--- config.mk ---
export PLATFORM = ihp-sg13g2
export DESIGN_NAME = mult_drain_scheduler
export DESIGN_NICKNAME = d
export VERILOG_FILES = /design/src/rtl/mult_drain_scheduler.sv
export SDC_FILE = /design/constraint.sdc
export NUM_CORES = 1
export LEC_CHECK = 0
export BUFFER_PORTS_ARGS = -buffer_cell sg13g2_buf_2
export CORE_ASPECT_RATIO = 0.75
export CORE_MARGIN = 17
export CORE_UTILIZATION = 40
export CTS_CLUSTER_DIAMETER = 60
export CTS_CLUSTER_SIZE = 8
export DETAILED_ROUTE_END_ITERATION = 16
export PLACE_DENSITY = 0.63
export SYNTH_ARGS = -nofsm -noshare
export SYNTH_HDL_FRONTEND = slang
export SYNTH_SLANG_ARGS = --single-unit
--- constraint.sdc ---
create_clock -name clk -period 5.9 [get_ports clk]
set_input_delay 1.18 -clock clk [delete_from_list [all_inputs] [get_ports clk]]
set_output_delay 1.18 -clock clk [all_outputs]
set_load 0.01 [all_outputs]
--- src/rtl/mult_drain_scheduler.sv ---
// Round-robin drain of per-channel product FIFOs into one registered product stream.
// Each job is bounded by a programmed product count and ends with a done pulse.
module mult_drain_scheduler #(
  parameter int channel_num = 4,
  parameter int val_bits    = 16,
  parameter int chan_bits   = 2,
  parameter int cnt_bits    = 16
) (
  input  logic                              clk,
  input  logic                              rst,
  input  logic                              start,
  input  logic [cnt_bits-1:0]               total_count,
  input  logic [val_bits*2*channel_num-1:0] mult,
  input  logic [channel_num-1:0]            mult_fifo_empty,
  output logic [channel_num-1:0]            mult_fifo_read,
  output logic [2*val_bits-1:0]             out_data,
  output logic [chan_bits-1:0]              out_chan,
  output logic                              out_valid,
  input  logic                              out_ready,
  output logic                              busy,
  output logic                              done
);

  localparam int prod_bits = 2 * val_bits;
  localparam logic [cnt_bits-1:0]  cnt_one = cnt_bits'(1);
  localparam logic [chan_bits-1:0] ptr_rst = chan_bits'(channel_num - 1);

  typedef enum logic [1:0] {IDLE, ARB, CAPTURE} state_t;
  state_t state, state_nxt;

  logic [prod_bits-1:0] mult_arr [channel_num];
  logic [chan_bits-1:0] rr_ptr;
  logic [chan_bits-1:0] cand;
  logic [chan_bits-1:0] gnt_p0;
  logic                 gnt_vld_p0;
  logic [chan_bits-1:0] gnt_p1;
  logic                 rd_en;
  logic                 xfer;
  logic                 last_xfer;
  logic [cnt_bits-1:0]  total;
  logic [cnt_bits-1:0]  issued;
  logic [cnt_bits-1:0]  accepted;

  for (genvar i = 0; i < channel_num; i++) begin : g_unpack
    assign mult_arr[i] = mult[i*prod_bits +: prod_bits];
  end

  assign xfer      = out_valid && out_ready;
  assign last_xfer = xfer && (accepted + cnt_one == total);

  // Search downward so the channel closest after rr_ptr is the last one written.
  always_comb begin
    gnt_vld_p0 = 1'b0;
    gnt_p0     = '0;
    cand       = '0;
    for (int k = channel_num; k >= 1; k--) begin
      cand = chan_bits'((int'(rr_ptr) + k) % channel_num);
      if (!mult_fifo_empty[cand]) begin
        gnt_vld_p0 = 1'b1;
        gnt_p0     = cand;
      end
    end
  end

  always_comb begin
    state_nxt      = state;
    rd_en          = 1'b0;
    mult_fifo_read = '0;
    case (state)
      IDLE: begin
        if (start && total_count != '0) state_nxt = ARB;
      end
      ARB: begin
        if (last_xfer) begin
          state_nxt = IDLE;
        end else if (issued < total && gnt_vld_p0 && (!out_valid || out_ready)) begin
          rd_en                  = 1'b1;
          mult_fifo_read[gnt_p0] = 1'b1;
          state_nxt              = CAPTURE;
        end
      end
      CAPTURE: state_nxt = ARB;
      default: state_nxt = IDLE;
    endcase
  end

  always_ff @(posedge clk or negedge rst) begin
    if (!rst) state <= IDLE;
    else      state <= state_nxt;
  end

  // Stage p0: grant/read issue.  Stage p1: FIFO dout valid, loaded into the output slot.
  always_ff @(posedge clk or negedge rst) begin
    if (!rst) begin
      rr_ptr    <= ptr_rst;
      gnt_p1    <= '0;
      total     <= '0;
      issued    <= '0;
      accepted  <= '0;
      out_data  <= '0;
      out_chan  <= '0;
      out_valid <= 1'b0;
      busy      <= 1'b0;
      done      <= 1'b0;
    end else begin
      done <= 1'b0;
      if (state == IDLE && start) begin
        if (total_count != '0) begin
          total    <= total_count;
          issued   <= '0;
          accepted <= '0;
          busy     <= 1'b1;
        end else begin
          done <= 1'b1;
        end
      end
      if (rd_en) begin
        rr_ptr <= gnt_p0;
        gnt_p1 <= gnt_p0;
        issued <= issued + cnt_one;
      end
      if (state == CAPTURE) begin
        out_data  <= mult_arr[gnt_p1];
        out_chan  <= gnt_p1;
        out_valid <= 1'b1;
      end else if (xfer) begin
        out_valid <= 1'b0;
      end
      if (xfer) accepted <= accepted + cnt_one;
      if (last_xfer) begin
        busy <= 1'b0;
        done <= 1'b1;
      end
    end
  end

endmodule

# ---- Yosys cells after proc, flatten, opt, wreduce, memory -nomap -nowiden
# Cells that the tools add are included.
# Widths: inputs -> output; s select.
dict set report totals {
  in_bits 152
  regBits 91
  out_inout_bits 41
  wordCells 97
}
dict set report classes {
  n_lt_le_gt_ge 8
  addsub 6
  eq_ne 5
  muxes 43
  n_reduce_logical 23
  bitwise 1
}
# op count
set op_table {}
lappend op_table {{$bmux 32 s2} 1}
lappend op_table {{$mux 16} 4}
lappend op_table {{$mux 32} 2}
lappend op_table {{$add 16x1->16 const B} 2}
lappend op_table {{$mux 1} 20}
lappend op_table {{$eq 16x16->1} 1}
lappend op_table {{$lt 16x16->1} 1}
lappend op_table {{$reduce_bool 16->1} 1}
lappend op_table {{$lt 2x3->1 const B} 5}
lappend op_table {{$mux 2} 7}
lappend op_table {{$reduce_bool 2->1} 7}
lappend op_table {{$mux 4} 3}
lappend op_table {{$reduce_and 2->1} 5}
lappend op_table {{$bmux 1 s2} 4}
lappend op_table {{$logic_and 1x1->1} 7}
lappend op_table {{$pmux 2 s3} 1}
lappend op_table {{$add 2x1->2 const B} 2}
lappend op_table {{$add 2x2->2 const B} 2}
lappend op_table {{$ge 3x3->1 const B} 1}
lappend op_table {{$ne 3x3->1 const B} 1}
lappend op_table {{$not 2->3} 1}
lappend op_table {{$demux 1 s2} 1}
lappend op_table {{$eq 2x1->1 const B} 1}
lappend op_table {{$eq 2x2->1 const B} 1}
lappend op_table {{5 further kinds} 5}

# ---- Logic depth before layout (Yosys ltp)
# Gate-level depths: netlist of run 1.
dict set report depth {
  depth_word 14
  depth_mapped 13
  depth_no_buf 8
}

# ---- Worst setup path after synthesis of run 1
# Ideal clock, no wire load.
dict set report synth_timing {
  path_kind {in2out}
  from {input out_ready}
  to {output mult_fifo_read[1]}
  arrival_time_ns 2.203
  path_stages 8
  slack_ns 2.517
  n_path_buf 2
  required_ns 4.720
  cell_sequence {nand2b_1 -> o21ai_1 -> nor4_1 -> nand3b_1 -> a221oi_1 -> buf_4 -> buf_2 -> and3_1}
}
dict set report synth_via {
  elab_chain_cells 5
  word_cells_on_any_way 7
  classes_between {mux (3); reduce/logical (4)}
}
# item line
set synth_lines {}
lappend synth_lines {{start: declaration} 19} ;# input logic out_ready,
lappend synth_lines {{$logic_or 1x1->1} 76} ;# end else if (issued < total && gnt_vld_p0 && (!out_valid || out_ready)) begin
lappend synth_lines {{$logic_and 1x1->1} 76}
lappend synth_lines {{$mux 4} 76}
lappend synth_lines {{$mux 4 (*)} 74} ;# if (last_xfer) begin
lappend synth_lines {{$mux 4 (*)} 69} ;# case (state)
lappend synth_lines {{end: declaration} 15} ;# output logic [channel_num-1:0] mult_fifo_read,
# Every way passes the cells marked *; elsewhere a longest branch is shown, timed or not.

# ---- Worst setup path in the final report of run 1
dict set report layout_timing {
  from {input out_ready}
  to {output mult_fifo_read[2]}
}
# The elaborated chain is that of the path after synthesis.

==> reports/metrics.csv, run 1 <==
metric,value,unit
final_max_slew_viol_count,0,
yosysWarnings,1,
violations,fanout limit,
multiInputGateArea,0.00516,mm²
core,0.0251,mm²
synth_top_flop_cell,dfrbpq_1,
maxSlewHeadroom,84.3,%
fill_cells,1445,
r2r_slack,3.53,ns
synthDistinctLibCells,34,
numPortBuffers,192,
hold_depth,2,
setup_viol_count_final,0,
yosysSeqAreaShare,43.5,%
grt_antenna_before_repair,0,
clk_path_buf_depth,2,
via_count,4899,
rr_worst_depth,9,
path_class,input pin to primary output,
cts_tree,done,
clockRootBuffer,buf_8,
hpwl,19600,µm
skew,0.00761,ns
end_kind,primary output,
nets,910,
ant_nets,0,
worstPathMaxFanout,5,
p_per_area,222,mW/mm²
layout-drive-gt1-share,28.5,%
grt_busiest_layer,Metal2,
overflow,0,
hp-start,busy,
cp-start-kind,input pin,
worstPathRequired,4.72,ns
synth_seq_cells,91,
regArea,0.00446,mm²
maxCapViolCount,0,
post_cts_resized,0,
peakVddDrop,2.46,mV
htree_levels,4,
hold_path_end,busy,
synthCells,553,
fin_area,0.0126,mm²
area_growth,22.8,%
clock_latency,0.30,ns
routed_wl,23900,µm
critPathArrivalTime,2.52,ns
cts.sinks,91,
dieHeight,173,µm
post-cts-setup-buffers,0,
timing.rr.end,issued[8],
timing.final.crit_share,62.8,%
r2r_start,accepted[3],
synth_area_per_cell,18.5,µm²
row_count,36,
io_pins,193,
min_period,3.70,ns
gp_congestion,0.518,
tap_cells,0,
fmax,0.270,GHz
run_status,"finished, violations left",
numCtsBuffers,17,
p_leak,0.863,µW
wl_per_cell,31.4,µm
placed_cell_area,0.0118,mm²
drc,0,
grt_use_metal3,12.6,%
tightest_slew,0.393,ns
hp-class,flip-flop to flip-flop,
n_antenna_cell,0,
fanout_violations,1,
netlist_area,0.0102,mm²
grt_first_pass_wirelength,36400,µm
grt_use_total,8.44,%
ctsHoldBuffers,0,
grt_use_metal2,22.5,%
drt_pass1_iterations,4,
clk_pin_slew_worst_paths,0.03,ns
syn_nets,705,
initial_core_util,40.8,%
use_metal4,0,%
grt_start_max_net_pins,17,
dieArea,0.0378,mm²
grt_pass1_vias,5139,
setup_tns,0,ns
drtIter0Drc,216,
vias_per_cell,6.44,
rsz0062_at_grt,false,
whs,0.298,ns
die_w,219,µm
hold_viol,0,
[cells in the mapped netlist (11+ instances only)]
cell / count / area, µm²
dfrbpq_1: 91 / 4460
nand3_1: 13 / 118
mux2_1: 58 / 1050
and2_1: 15 / 136
inv_1: 27 / 147
a21oi_1: 18 / 163
mux4_1: 32 / 1220
nand2b_1: 15 / 136
nand2_1: 25 / 181
buf_1: 25 / 181
nor2b_1: 17 / 154
nand4_1: 11 / 120
o21ai_1: 65 / 590
buf_2: 12 / 109
nor2_1: 38 / 276
[cell type report]
class	count	share of cell area, %
Inverter	27	1.17
Sequential cell	91	35.4
Clock buffer	17	5.96
Timing Repair Buffer	233	16.2
Multi-Input combinational cell	388	41.0
Clock inverter	5	0.216
[flip-flops by register name, summed over array words and instances (netlist names)]
register / count
accepted: 16
busy: 1
done: 1
gnt_p1: 2
issued: 16
out_chan: 2
out_data: 32
out_valid: 1
rr_ptr: 2
state: 2
total: 16
[stage by stage]
| stage | instances | power, µW | utilization (%) | setup slack, ns |
|---|---|---|---|---|
| 6_report | 761 | 2790 | 50.2 | 2.20 |
| 5_1_grt | 761 | 2920 | 50.2 | 2.07 |
| 4_1_cts | 761 | 2800 | 50.2 | 2.21 |
| 3_5_place_dp | 739 | 2200 | 47.1 | 2.22 |
| 3_3_place_gp | 739 | 2180 | 47.1 | 2.24 |
| 2_1_floorplan | 553 | 1920 | - | 2.52 |
[layer usage]
metal | routed length, µm | up-vias
Metal5 | 7 | -
Metal2 | 13500 | 2301
Metal1 | - | 2512
Metal4 | 425 | 2
Metal3 | 9930 | 84
[worst max-delay path, stage by stage]
cell and delay (ns):
buf_2 0.07, nand2b_1 0.11, o21ai_1 0.09, nor4_1 0.21, nand3b_1 0.15, a221oi_1 0.34, and2_1 0.19, and2_1 0.10
buf_2 0.09
[placed cells by master, fill, tap and decap left out, drive strengths merged, types with 13 or more instances in the layout]
cell type / count
dfrbpq: 91
mux2: 58
o21ai: 65
a21oi: 18
nand2: 27
nand3: 13
buf: 250
mux4: 32
nor2b: 17
inv: 32
and2: 15
nand2b: 15
nor2: 40
[worst max path at each step]
| stage | slack [ns] | to | cells past startpoint | startpoint |
|---|---|---|---|---|
| floorplan | 2.52 | mult_fifo_read[1] | 8 | out_ready |
| global placement | 2.24 | mult_fifo_read[2] | 9 | out_ready |
| detailed placement | 2.22 | mult_fifo_read[2] | 9 | out_ready |
| CTS | 2.21 | mult_fifo_read[2] | 9 | out_ready |
| global route | 2.07 | mult_fifo_read[2] | 9 | out_ready |
| finish | 2.20 | mult_fifo_read[2] | 9 | out_ready |
[power breakdown]
| part | internal, µW | total (µW) | switching (µW) |
|---|---|---|---|
| registers | 1130 | 1260 | 136 |
| logic | 540 | 926 | 386 |
| clock network | 408 | 597 | 188 |
| total | 2080 | 2790 | 710 |
[logic make-up after synthesis]
family	synth area share, %
AOI/OAI and AO/OA	9.93
buffers and inverters	6.13
and+or+nand+nor	16.5
DFF	43.5
xor gates and xnor gates	1.70
muxes	22.2
Note: power is estimated with default switching activity, not from simulation.
==> run 2: changes to the inputs <==
- ABC_AREA: default -> 1
- clock period: 5.9 -> 3.75 ns (I/O delays scaled with it)
==> run 2 against run 1 <==
The run still ends with fanout limit unresolved. Sequential power is 50% higher. Sequential share of layout area down 1.0 points. Clock-buffer cell count stayed put. Synthesized cell count increased by 34%. Power grew 53%. Cell count is 29% higher. Clock power grew 57%. Largest power group unchanged.
==> reports/metrics.csv, run 2 <==
metric,value,unit
run_status,"finished, violations left",
violations,fanout limit,
crit_chain,"nand3_1, nor3_2, nand4_1, nor3_2, nand3_1, nor3_2, nand3_1, nand2_2, nand2_2, nand2_1, nand3_1, nand3_1, buf_4, inv_16, nand2b_1, nor2_1, buf_2",
synth_top_cell_area_share,42.7,%
vias_per_cell,5.66,
worstPathRequired,3.00,ns
cts.sinks,91,
worstPathMaxFanout,8,
dr_wl_metal3,10400,µm
wl_metal2,13000,µm
p_leak,0.843,µW
stdcell_count,980,
dieArea,0.0383,mm²
yosysSeqAreaShare,42.7,%
final_max_slew_viol_count,0,
p_per_area,329,mW/mm²
drt_pass1_iterations,4,
routed_wl,23800,µm
hp-start,out_data[18],
synth_top_flop_cell,dfrbpq_1,
hold_path_end,out_data[18],
synthDistinctLibCells,28,
min_period,3.32,ns
crit_path_max_incr_delay,0.24,ns
io_pins,193,
n_antenna_cell,0,
setup_viol_count_final,0,
initial_core_util,41.3,%
synthTopCellsByCount,"nand2_1, dfrbpq_1, inv_1",
clk_path_buf_depth,2,
grt_pass1_vias,5708,
post-cts-setup-buffers,0,
clk_pin_slew_worst_paths,0.03,ns
syn_nets,892,
placed_cell_area,0.0121,mm²
fill_cells,1488,
synth_area_per_cell,14.1,µm²
row_count,36,
ant_nets,0,
layout-drive-gt1-share,23.1,%
largest_reg_flops,32,
synth_area_leader_cell,dfrbpq_1,
grt_first_pass_wirelength,36800,µm
hp-class,flip-flop to flip-flop,
area_growth,24.1,%
setup_ws,0.435,ns
clock_latency,0.29,ns
timing.rr.end,issued[6],
cp-start-kind,flip-flop,
path_class,flip-flop to primary output,
yosysWarnings,1,
synth.most_common_cell,nand2_1,
post_cts_resized,0,
r2r_start,accepted[1],
critPathArrivalTime,2.57,ns
final_common_cell,buf_2,
overflow,0,
dieHeight,174,µm
fin_area,0.0129,mm²
fmax,0.302,GHz
path_common_cell,nand3_1,
dp_cells,956,
rsz0062_at_grt,false,
drtIter0Drc,249,
netlist_area,0.0104,mm²
tap_cells,0,
numCtsBuffers,17,
crit_slowest_cell,nand4_1,
regMostFlops,out_data,
drc,0,
fanout_violations,1,
hpwl,19800,µm
setup_tns,0,ns
clockRootBuffer,buf_8,
htree_levels,4,
timing.final.crit_share,88.4,%
skew,0.00449,ns
ctsHoldBuffers,0,
hold_depth,2,
synth.area.top_cells,"dfrbpq_1, nand2_1, o21ai_1, mux2_1, a21oi_1",
peakVddDrop,4.62,mV
r2r_slack,1.00,ns
cts_tree,done,
synthCells,740,
tightest_slew,0.408,ns
wl_metal4,324,µm
hold_viol,0,
grt_start_max_net_pins,17,
maxCapViolCount,0,
synth_seq_cells,91,
nets,1129,
layout_common_cells,"buf_2, nand2_1, dfrbpq_1, inv_1, o21ai_1",
maxSlewHeadroom,83.7,%
core,0.0253,mm²
die_w,220,µm
grt_antenna_before_repair,0,
gp_congestion,0.521,
numPortBuffers,192,
grt_use_total,8.16,%
via_count,5548,
rr_worst_depth,18,
dp_slack,0.471,ns
wl_per_cell,24.2,µm
end_kind,primary output,
==> run 2: worst max path at each step <==
stage,cells after the start,end,from,slack [ns]
CTS,15,mult_fifo_read[3],accepted[1],0.17
finish,17,mult_fifo_read[3],accepted[1],0.43
global route,17,mult_fifo_read[3],accepted[1],0.09
floorplan,20,mult_fifo_read[2],out_ready,0.91
detailed placement,21,mult_fifo_read[3],out_ready,0.47
global placement,21,mult_fifo_read[3],out_ready,0.53
==> run 2: final cells by class <==
cell class	instances	area [µm²]	area share, %
Multi-Input combinational cell	521	4970	38.4
Clock inverter	5	27.2	0.210
Clock buffer	17	749	5.79
Sequential cell	91	4460	34.4
Inverter	87	504	3.90
Timing Repair Buffer	259	2240	17.3
==> run 2: routing by layer <==
metal	global-route usage, %	up-vias	part of all wire (%)
Metal5	0	-	0.15
Metal3	13.5	68	44
Metal4	0	2	1.4
Metal1	-	2980	-
Metal2	19.8	2498	55
==> run 2: cells by family (layout without fill, tap and decap cells) <==
family,count (synthesis),count (layout),share of synthesized area (%)
and+or+nand+nor,287,287,22.3
muxes,33,33,5.74
xor gates and xnor gates,28,28,3.90
AOI/OAI and AO/OA,173,173,15.7
buffers and inverters,128,368,9.62
DFF,91,91,42.7
==> run 2: through the flow <==
step	util (%)	hold WS [ns]	total power, µW
after floorplan	-	0.268	2910
after global placement	48.1	0.292	3320
after detailed placement	48.1	0.293	3330
after CTS	51.1	0.303	4280
after global routing	51.2	0.314	4520
final	51.2	0.299	4250
==> run 2: report_power, final <==
part / internal [µW] / switching, µW
clock: 642 / 296
sequential: 1750 / 136
combinational: 602 / 828
==> run 2: worst max-delay path, delay by kind of cell, from the launching register on <==
family	cells	cell delay [ns]
AND/OR/NAND/NOR	14	1.77
buffers and inverters	3	0.27
flip-flops	1	0.23
==> run 3: changes to the inputs <==
--- a/constraint.sdc
+++ b/constraint.sdc
@@ -3,2 +3,2 @@
 set_output_delay 0.75 -clock clk [all_outputs]
-set_load 0.01 [all_outputs]
+set_load 0.05 [all_outputs]
==> run 3 against run 2 <==
The run still ends with fanout limit unresolved. Fmax shrank 2.3%. Flip-flop and latch count did not move. Via count is 1.9% lower. Non-clock buffer count unchanged. Final area did not move. Global-route usage about the same. Critical path type unchanged. Largest cell class unchanged. Highest routed layer unchanged.
==> reports/metrics.csv, run 3 (synthesis results as in run 2) <==
metric,value,unit
run_status,"finished, violations left",
violations,fanout limit,
grt_antenna_before_repair,0,
pwr-share-comb,37.7,%
tightest_slew,0.284,ns
overflow,0,
p_leak,0.839,µW
path_common_cell,nand3_1,
hold_viol,0,
htree_levels,4,
rsz0062_at_grt,false,
fanout_violations,1,
grt_start_max_net_pins,17,
crit_path_max_incr_delay,0.27,ns
via_count,5442,
r2r_start,accepted[1],
worstPathMaxFanout,7,
end_kind,primary output,
clock_latency,0.29,ns
crit_chain,"nand3_1, nor3_2, nand4_1, nor3_2, nand3_1, nor3_2, nand3_1, nand2_2, nand2_2, nand2_1, nand3_1, nand3_1, buf_4, inv_16, nand2_1, nor2_1, buf_2",
grt_pass1_vias,5754,
layout-drive-gt1-share,23.1,%
crit_start,accepted[1],
p_seq_share,41.6,%
clockRootBuffer,buf_8,
cts.sinks,91,
final_max_slew_viol_count,0,
drtIter0Drc,237,
vias_per_cell,5.55,
initial_core_util,41.3,%
min_period,3.39,ns
whs,0.299,ns
p_switching,1530,µW
crit_family,simple AND/OR/NAND/NOR gates,
setup_tns,0,ns
grt_first_pass_wirelength,37000,µm
power_frac_clock,20.7,%
drt_pass1_iterations,4,
hpwl,19900,µm
dieArea,0.0383,mm²
setup_viol_count_final,0,
final_common_cell,buf_2,
skew,0.00457,ns
ant_nets,0,
peakVddDrop,10.1,mV
totalPowerFinal,4530,µW
area_growth,24.1,%
cts_tree,done,
tap_cells,0,
worstPathRequired,3.00,ns
clk_pin_slew_worst_paths,0.03,ns
dieHeight,174,µm
n_antenna_cell,0,
regMostFlops,out_data,
setup_ws,0.356,ns
row_count,36,
path_class,flip-flop to primary output,
numPortBuffers,192,
fmax,0.295,GHz
p_per_area,350,mW/mm²
numCtsBuffers,17,
post_cts_resized,0,
fin_area,0.0129,mm²
path_buf_inv,3,
clk_path_buf_depth,2,
nets,1129,
cp-start-kind,flip-flop,
hp-class,flip-flop to flip-flop,
critPathArrivalTime,2.64,ns
maxSlewHeadroom,88.7,%
drc,0,
hp-start,accepted[13],
placed_cell_area,0.0121,mm²
r2r_slack,0.98,ns
routed_wl,23800,µm
p_int,3000,µW
switching_share,33.8,%
dp_slack,0.411,ns
crit_slowest_cell,nand4_1,
grt_use_total,8.21,%
io_pins,193,
layout_common_cells,"buf_2, nand2_1, dfrbpq_1, inv_1, o21ai_1",
maxCapViolCount,0,
largest_reg_flops,32,
timing.final.crit_share,90.5,%
gp_congestion,0.524,
die_w,220,µm
core,0.0253,mm²
wl_per_cell,24.2,µm
[run 3: cell counts in the layout (fill, tap and decap cells not counted)]
Identical to the previous run, type by type.
[run 3: metal layers]
metal	part of all wire, %	global-route usage [%]	wire length [µm]	up-vias
Metal5	0.013	0	3	-
Metal2	55	19.8	13100	2420
Metal1	-	-	-	2980
Metal3	44	13.6	10500	38
Metal4	0.81	0	192	4
[run 3: cell type report]
cell class	instances	area, µm²
clock inverter	5	27.2
clock buffer	17	749
inverter	87	504
multi-input combinational	521	4970
timing repair buffer	259	2240
fill	1534	12300
sequential	91	4460
[run 3: metrics by stage]
stage | utilization [%] | std cells
after floorplan | - | 740
after global placement | 48.1 | 956
after detailed placement | 48.1 | 956
after CTS | 51.1 | 978
after global routing | 51.2 | 980
final | 51.2 | 980
[run 3: power groups by stage]
stage	Sequential (µW)	Combinational, µW	Clock, µW
4_1_cts	1890	1710	954
2_1_floorplan	2140	1050	0
3_5_place_dp	1900	1700	0
6_report	1890	1710	938
3_3_place_gp	1900	1700	0
5_1_grt	1920	1880	996
[run 3: worst paths after layout]
| kind | endpoint | cells past startpoint |
|---|---|---|
| max reg2reg | issued[6] | 18 |
| max in group asynchronous | issued[7] | 5 |
| max | mult_fifo_read[1] | 17 |
| min | accepted[13] | 2 |
| min in group asynchronous | accepted[13] | 2 |
| min reg2reg | accepted[13] | 2 |
[run 3: what timing repair did]
action	4_1_cts	5_1_grt
endpoints found under the setup margin	0	4
hold buffers	0	0
setup buffers	0	2
[run 3: worst register-to-register path: stages (launching register included)]
cell and delay (ns):
dfrbpq_1 0.23, nand3_1 0.20, nor3_2 0.15, nand4_1 0.27
nor3_2 0.21, nand3_1 0.19, nor3_2 0.14, nand3_1 0.14
nand2_2 0.08, nand2_2 0.04, nand2_1 0.03, nand3_1 0.16
nand3_1 0.07, buf_4 0.13, buf_1 0.11, buf_1 0.16
buf_1 0.18, nand3_1 0.10, nand2_1 0.04
